### src/rtl/vedacao_multi.sv
// Cork sealing station controller; VEDACAO_CONTADOR_EN adds the 16-bit sealed-bottle counter output total.
// Latency: seal runs SEAL_CYC actuated cycles, then a one-cycle done; outputs decode registered state.
// Backpressure: none; the station waits in WREM until the bottle leaves and holds ALARM until ack.
module vedacao_multi #(
    parameter int ROLHA_W   = 4,
    parameter int ROLHA_CAP = 12,
    parameter int SEAL_CYC  = 3,
    parameter int LOW_THR   = 2
) (
    input  logic               clk,
    input  logic               reset,
    input  logic               garrafa,
    input  logic               pos,
    input  logic               recarga,
    input  logic               ack,
    output logic               ve,
    output logic               done,
    output logic               alarme,
    output logic [1:0]         causa,
    output logic [ROLHA_W-1:0] rolhas,
    output logic               baixo
`ifdef VEDACAO_CONTADOR_EN
    ,
    output logic [15:0]        total
`endif
);

    typedef enum logic [2:0] {
        S_IDLE  = 3'd0,
        S_SEAL  = 3'd1,
        S_DONE  = 3'd2,
        S_WREM  = 3'd3,
        S_ALARM = 3'd4
    } state_t;

    localparam int                 TW         = (SEAL_CYC > 1) ? $clog2(SEAL_CYC) : 1;
    localparam logic [TW-1:0]      TIMER_LAST = TW'(SEAL_CYC - 1);
    localparam logic [ROLHA_W-1:0] CAP        = ROLHA_W'(ROLHA_CAP);
    localparam logic [ROLHA_W-1:0] THR        = ROLHA_W'(LOW_THR);
    localparam logic [1:0]         CAUSA_NONE = 2'b00;
    localparam logic [1:0]         CAUSA_VAZIO = 2'b01;
    localparam logic [1:0]         CAUSA_DESAL = 2'b10;

    state_t             state_q, state_d;
    logic [TW-1:0]      timer_q, timer_d;
    logic [ROLHA_W-1:0] rolhas_q, rolhas_d;
    logic [1:0]         causa_q, causa_d;

    always_ff @(posedge clk or negedge reset) begin
        if (!reset) begin
            state_q  <= S_IDLE;
            timer_q  <= '0;
            rolhas_q <= CAP;
            causa_q  <= CAUSA_NONE;
        end else begin
            state_q  <= state_d;
            timer_q  <= timer_d;
            rolhas_q <= rolhas_d;
            causa_q  <= causa_d;
        end
    end

    always_comb begin
        state_d = state_q;
        timer_d = timer_q;
        causa_d = causa_q;
        unique case (state_q)
            S_IDLE: begin
                if (rolhas_q == '0) begin
                    state_d = S_ALARM;
                    causa_d = CAUSA_VAZIO;
                end else if (garrafa && pos) begin
                    state_d = S_SEAL;
                    timer_d = '0;
                end
            end
            S_SEAL: begin
                // Losing the bottle or alignment aborts even on the last actuated cycle.
                if (!pos || !garrafa) begin
                    state_d = S_ALARM;
                    causa_d = CAUSA_DESAL;
                end else if (timer_q == TIMER_LAST) begin
                    state_d = S_DONE;
                end else begin
                    timer_d = timer_q + 1'b1;
                end
            end
            S_DONE: state_d = S_WREM;
            S_WREM: begin
                if (!garrafa) state_d = S_IDLE;
            end
            S_ALARM: begin
                if (ack && rolhas_q != '0) begin
                    state_d = garrafa ? S_WREM : S_IDLE;
                    causa_d = CAUSA_NONE;
                end
            end
            default: state_d = S_IDLE;
        endcase
    end

    // Refill wins over the DONE decrement; DONE is never reached with an empty magazine.
    always_comb begin
        rolhas_d = rolhas_q;
        if (recarga)                rolhas_d = CAP;
        else if (state_q == S_DONE) rolhas_d = rolhas_q - 1'b1;
    end

    always_comb begin
        ve     = (state_q == S_SEAL);
        done   = (state_q == S_DONE);
        alarme = (state_q == S_ALARM);
        causa  = (state_q == S_ALARM) ? causa_q : CAUSA_NONE;
        rolhas = rolhas_q;
        baixo  = (rolhas_q != '0) && (rolhas_q <= THR);
    end

`ifdef VEDACAO_CONTADOR_EN
    logic [15:0] total_q, total_d;

    always_comb total_d = (state_q == S_DONE) ? total_q + 16'd1 : total_q;

    always_ff @(posedge clk or negedge reset) begin
        if (!reset) total_q <= '0;
        else        total_q <= total_d;
    end

    assign total = total_q;
`endif

endmodule

### config.mk
export PLATFORM = ihp-sg13g2
export DESIGN_NAME = vedacao_multi
export DESIGN_NICKNAME = d
export VERILOG_FILES = /design/src/rtl/vedacao_multi.sv
export SDC_FILE = /design/constraint.sdc
export NUM_CORES = 1
export LEC_CHECK = 0
export BUFFER_PORTS_ARGS = -buffer_cell sg13g2_buf_1
export CORE_AREA = 17 17 88 91
export DETAILED_ROUTE_END_ITERATION = 7
export DIE_AREA = 0 0 105 108
export GPL_ROUTABILITY_DRIVEN = 0
export GPL_TIMING_DRIVEN = 0
export PLACE_DENSITY_LB_ADDON = 0.1
export SLEW_MARGIN = 20
export SYNTH_ARGS = -nofsm -noshare
export SYNTH_HDL_FRONTEND = slang
export SYNTH_SLANG_ARGS = --single-unit
### constraint.sdc
create_clock -name clk -period 1.1 [get_ports clk]
set_clock_uncertainty 0.2 [all_clocks]
set_input_delay 0.11 -clock clk [delete_from_list [all_inputs] [get_ports clk]]
set_output_delay 0.11 -clock clk [all_outputs]
set_load 0.02 [all_outputs]
==> metrics.yaml, run 1 <==
sta:
  drv_fanout: 0
  hold_violations: 0
  worst_slew_pin_slew_ps: 183
  timing.final.crit_period_ps: 1110
  drv_slew: 0
  rsz0062_at_grt: "true"
  relSlewSlack: 0.927
  finalSetupViolations: 2
  fin_ws_ps: -8.12
  min_period_over_period: 1.01
  finalSetupTns_ps: -9.63
  max_freq_ghz: 0.902
run:
  max-cap-violations: 0
outcome:
  status: "finished, violations left"
  violations: "negative setup slack"
synthesis:
  ys_top_cells_by_count: "dfrbpq_1, nor2_1, nand2_1, inv_1, and2_1"
  ys_warn_count: 1
  synth_cells: 79
  yosysTopAreaCell: "dfrbpq_1"
  synth_flop_cell: "dfrbpq_1"
  avgSynthCellArea_um2: 15.4
  synth.ff_latch_count: 11
  synth_area_mm2: 0.00122
  synth_nets: 85
  synth_most_common_cell: "dfrbpq_1"
  yosys-top-cells-area: "dfrbpq_1, nor2_1, nand2_1, xnor2_1, and2_1"
  synth_top_cell_area_share: 0.442
  yosysSeqAreaShare: 0.442
  synth_cell_types: 27
drt:
  via_per_inst: 5.57
  vias: 641
  drt-total-wl_um: 2650
  drc_errors: 0
  drt.antenna.violating_nets: 0
  drtIter0Drc: 25
  wl_per_cell_um: 23.0
  dr.pass1.iters: 3
finish:
  n_antenna_cell: 0
  final_cells: 115
  area_growth_pct: 41.7
  drive_gt1_frac: 0.235
  fin_nets: 122
placed_design:
  placed_cells: 98
  io_buffers: 15
  dp_hpwl_um: 1890
power_and_ir_drop:
  vdd_drop_max_v: 0.0227
  p_leak_nw: 217
  powerDensity_mw_per_mm2: 1060
  finalPower_mw: 1.82
floorplan:
  core_mm2: 0.00507
  fp.dieH_um: 108
  num_rows: 19
  die-area_mm2: 0.0113
  chipWidth_um: 105
  tap_cells: 0
  boundaryPins: 16
  initial_core_util: 0.241
worst_setup_path:
  arrival_ps: 800
  end_kind: "primary output"
  reg2reg_depth: 5
  reg2reg_to: "rolhas[3]$_DFFE_PN1P_"
  r2r_slack_ps: 0
  crit_path_start_kind: "register"
  cp_max_fo: 4
  reg2reg_from: "state_q[0]$_DFFE_PN0P_"
  crit_type: "register to primary output"
  cp.required_ps: 790
global_route:
  grt_pass1_wl_um: 4180
  grt_start_max_net_pins: 9
  overflow: 0
  antenna_found_initial: 0
  grt_pass1_vias: 676
  grt_use_total: 0.0340
clock_network:
  clk_latency_ps: 170
  root_buffer: "buf_4"
  ctsHtreeMaxLevel: 1
  cts_buffers: 3
  clk_pin_slew_worst_paths_ps: 50
  numClockSinks: 11
  cts_tree: "built"
  clk_path_buf_depth: 2
min_path:
  whs_path_depth: 4
  min_delay_worst_endpoint: "state_q[1]$_DFFE_PN0P_"
  min-delay-path-class: "input port to register"
  hold_start: "pos"
==> critical path: stages (launching register included) <==
cell,delay [ps]
dfrbpq_2,200
buf_8,80
nor3_2,130
and2_1,140
buf_8,80
==> layer usage <==
metal | up-vias | global-route usage | routed length, um
Metal2 | 289 | 0.0900 | 1510
Metal5 | - | 0 | 0
Metal4 | 0 | 0 | 6
Metal1 | 348 | - | -
Metal3 | 4 | 0.0500 | 1130
==> worst max-delay path by stage <==
stage	from	to	slack [ps]	cells past startpoint
2_1_floorplan	state_q[0]$_DFFE_PN0P_	state_q[0]$_DFFE_PN0P_	90	4
3_3_place_gp	rolhas[2]$_DFFE_PN1P_	state_q[0]$_DFFE_PN0P_	50	4
3_5_place_dp	state_q[1]$_DFFE_PN0P_	rolhas[3]$_DFFE_PN1P_	-140	6
4_1_cts	state_q[0]$_DFFE_PN0P_	causa[0]	-60	5
5_1_grt	rolhas[0]$_DFFE_PN0P_	baixo	-70	3
6_report	state_q[0]$_DFFE_PN0P_	causa[0]	-8	4
==> repair_timing <==
action	CTS	global route
endpoints found under the setup margin	15	22
hold buffers	4	0
pin swaps	5	4
setup buffers	8	4
endpoints found under the hold margin	7	0
resized for setup	25	8
==> area by class of cell <==
type,count,area [um^2]
Clock inverter,1,5.44
Sequential cell,11,544
Multi-Input combinational cell,59,624
Timing Repair Buffer,33,439
Clock buffer,3,43.5
Inverter,6,32.7
Buffer,2,38.1
Fill cell,348,3340
==> stage by stage <==
stage / cell area (um^2) / utilization / setup slack [ps] / hold WS [ps]
after floorplan: 1220 / - / 91.9 / -34.1
after global placement: 1330 / 0.262 / 46.8 / 105
after detailed placement: 1360 / 0.268 / -136 / 100
after CTS: 1660 / 0.328 / -57.2 / 39.6
after global routing: 1730 / 0.341 / -73.2 / 50.7
final: 1730 / 0.341 / -8.12 / 37.0
==> logic make-up after synthesis <==
kind of cell | count (synthesis) | synth area share
buf+inv | 9 | 0.0655
xor+xnor | 4 | 0.0476
compound gates | 10 | 0.0833
flops | 11 | 0.442
simple gates | 44 | 0.347
mux | 1 | 0.0149
==> cell usage in the layout (no fill, tap or decap), types with 2 or more instances in the layout <==
cell / instances
a21o_1: 2
inv_1: 7
buf_4: 4
dfrbpq_1: 8
a22oi_1: 2
o21ai_1: 4
nand3_1: 3
buf_1: 19
nand4_1: 3
and2_1: 4
buf_8: 6
nand2_1: 9
nor2_1: 7
dfrbpq_2: 3
nor3_1: 3
dlygate4sd3_1: 4
nor2_2: 3
a21oi_1: 2
buf_16: 2
nor4_2: 3
buf_2: 3
xnor2_1: 4
==> flip-flops by register name (all words and copies together), names as in the netlist <==
register	count
causa_q	2
rolhas	4
state_q	3
timer_q	2
==> power breakdown <==
part / switching, mW / internal (mW) / total [mW]
Clock: 0.0990 / 0.103 / 0.203
Combinational: 0.345 / 0.429 / 0.774
Sequential: 0.0996 / 0.749 / 0.848
(Power assumes the default switching activity.)
==> run 2: changes to the inputs <==
CORE_AREA = 17 17 80 83   (was 17 17 88 91)
DIE_AREA = 0 0 97 100   (was 0 0 105 108)
TNS_END_PERCENT = 10   (was default)
==> run 2 against run 1 <==
Effect of this change:
- the run still ends with negative setup slack unresolved
- worst setup slack got worse by 8.8 ps
- first-iteration DRC count up 48%
- global-route usage increased by 0.39 points
- die area down 14%
- worst hold slack better by 15 ps
- wire length decreased by 11%
- maximum frequency shrank 0.79%
- highest routed layer is now Metal3
- via count fell by 5.5%
- clock-buffer cell count is the same
- sequential share of layout area grew 1.4 points
- core utilization is 10 points higher
- critical path depth unchanged
==> metrics.yaml, run 2 (synthesis gave the netlist of run 1 again) <==
outcome:
  status: "finished, violations left"
  violations: "negative setup slack"
drt:
  drt.antenna.violating_nets: 0  # unchanged
  metal2_length_um: 1280  # -15%
  wl_metal3_um: 1080  # -4.6%
  dr.pass1.iters: 4  # +1
  wl_per_cell_um: 20.5  # -11%
  drtIter0Drc: 37  # +48%
  wl_metal4_um: 0  # -100%
  via_per_inst: 5.27  # -5.5%
  vias: 606  # -5.5%
  drc_errors: 0  # unchanged
  drt-total-wl_um: 2360  # -11%
global_route:
  grt_use_total: 0.0379  # +0.00391
  antenna_found_initial: 0  # unchanged
  grt_busiest_layer: "Metal2"
  overflow: 0  # unchanged
  grt_pass1_wl_um: 3890  # -7.1%
  globalRoutemetal4Util: 0  # unchanged
  grt_use_metal2: 0.0954  # +0.00532
  grt_use_metal3: 0.0611  # +0.0112
  grt_pass1_vias: 656  # -3.0%
  grt_start_max_net_pins: 9  # unchanged
clock_network:
  ctsHtreeMaxLevel: 1  # unchanged
  clk_latency_ps: 170  # about the same
  clk_pin_slew_worst_paths_ps: 60  # about the same
  cts_buffers: 3  # unchanged
  root_buffer: "buf_2"
  cts_tree: "built"
  clk_path_buf_depth: 2  # unchanged
  numClockSinks: 11  # unchanged
floorplan:
  tap_cells: 0  # unchanged
  die-area_mm2: 0.00970  # -14%
  chipWidth_um: 97  # -7.6%
  core_mm2: 0.00377  # -26%
  num_rows: 16  # -3
  boundaryPins: 16  # unchanged
  fp.dieH_um: 100  # -7.4%
  initial_core_util: 0.323  # +0.0825
finish:
  layout_common_cells: "buf_1, nand2_1, inv_1, nor2_1, dfrbpq_2"
  largest_reg_flops: 4  # unchanged
  final.fill_count: 251  # -28%
  finish.utilization: 0.444  # +0.103
  final_cells: 115  # unchanged
  drive_gt1_frac: 0.261  # +0.0261
  n_antenna_cell: 0  # unchanged
  area_growth_pct: 37.5
  final_common_cell: "buf_1"
  fin_nets: 122  # unchanged
sta:
  relSlewSlack: 0.901  # -0.0257
  max_freq_ghz: 0.895  # -0.79%
  min_period_over_period: 1.02  # +0.00804
  fin_ws_ps: -17.0  # -8.84 ps
  finalSetupViolations: 4  # +2
  drv_slew: 0  # unchanged
  worst_slew_pin_slew_ps: 247  # +64.5 ps
  worst_hold_slack_ps: 52.3  # +15.4 ps
  hold_violations: 0  # unchanged
  timing.final.crit_period_ps: 1120  # +8.84 ps
  drv_fanout: 0  # unchanged
  rsz0062_at_grt: "true"
worst_setup_path:
  cp_max_fo: 7  # +3
  path_cells: "buf_16, nor3_2, and2_1, buf_8"
  crit_type: "register to primary output"
  crit_path_start_kind: "register"
  arrival_ps: 810  # about the same
  max_stage_delay_ps: 220  # +20 ps
  end_kind: "primary output"
  crit_slowest_cell: "dfrbpq_2"
  cp.required_ps: 790  # about the same
power_and_ir_drop:
  power_switching_share: 0.296  # -0.00134
  powerDensity_mw_per_mm2: 1020  # -3.6%
  p_leak_nw: 139  # -36%
  p_sw_uw: 506  # -6.8%
  power_frac_comb: 0.419  # -0.005
  vdd_drop_max_v: 0.00301  # -87%
  internal_power_mw: 1.20  # -6.2%
  pwr-share-seq: 0.496  # +0.031
  finalPower_mw: 1.71  # -6.4%
  pwr-share-clk: 0.085  # -0.026
run:
  max-cap-violations: 0  # unchanged
placed_design:
  post-place-ws_ps: -140  # -4.05 ps
  io_buffers: 15  # unchanged
  dp_hpwl_um: 1800  # -4.3%
  placed_cells: 98  # unchanged
min_path:
  min-delay-path-class: "input port to register"
run 2: through the flow:
stage	TNS, ps	cell area [um^2]
after floorplan	0	1220
after global placement	0	1330
after detailed placement	-466	1360
after CTS	-320	1620
after global routing	-524	1680
final	-43.3	1680
run 2: worst max-delay path: cells and delay by family (launching register included):
family / cells / cell delay, ps
buf+inv: 2 / 160
flops: 1 / 220
simple gates: 2 / 270
run 2: path summary, 6_finish.rpt:
check	startpoint	end	slack (ps)	cells past startpoint
worst max-delay path	state_q[1]$_DFFE_PN0P_	causa[0]	-20	4
worst min-delay path	pos	state_q[1]$_DFFE_PN0P_	50	4
worst max register to register	state_q[0]$_DFFE_PN0P_	rolhas[3]$_DFFE_PN1P_	-10	5
worst min register to register	causa_q[0]$_DFFE_PN0P_	causa_q[0]$_DFFE_PN0P_	110	2
max in group asynchronous	reset	causa_q[1]$_DFFE_PN0P_	50	3
min in group asynchronous	reset	state_q[1]$_DFFE_PN0P_	340	2
run 2: layer usage:
metal / part of all wire / vias to the layer above
Metal1: - / 352
Metal5: 0 / -
Metal2: 0.54 / 254
Metal3: 0.46 / 0
Metal4: 0 / 0
run 2: cell type report:
class / instances / area, um^2 / area share
inverters: 6 / 32.7 / 0.0195
clock buffers: 3 / 27.2 / 0.0162
plain buffers: 2 / 38.1 / 0.0227
flip-flops and latches: 11 / 552 / 0.329
multi-input cells: 59 / 631 / 0.377
repair buffers: 33 / 390 / 0.233
clock inverters: 1 / 5.44 / 0.00325
run 2: what timing repair did:
action,4_1_cts,5_1_grt
setup buffers,4,7
endpoints found under the setup margin,14,15
endpoints found under the hold margin,8,0
resized for setup,21,12
hold buffers,4,0
pin swaps,5,6
run 2: power groups by stage:
stage / Clock [mW] / Sequential [mW] / Combinational [mW]
5_1_grt: 0.169 / 0.864 / 0.790
3_5_place_dp: 0 / 0.838 / 0.520
3_3_place_gp: 0 / 0.836 / 0.507
4_1_cts: 0.150 / 0.827 / 0.718
6_report: 0.145 / 0.847 / 0.716
2_1_floorplan: 0 / 0.833 / 0.375
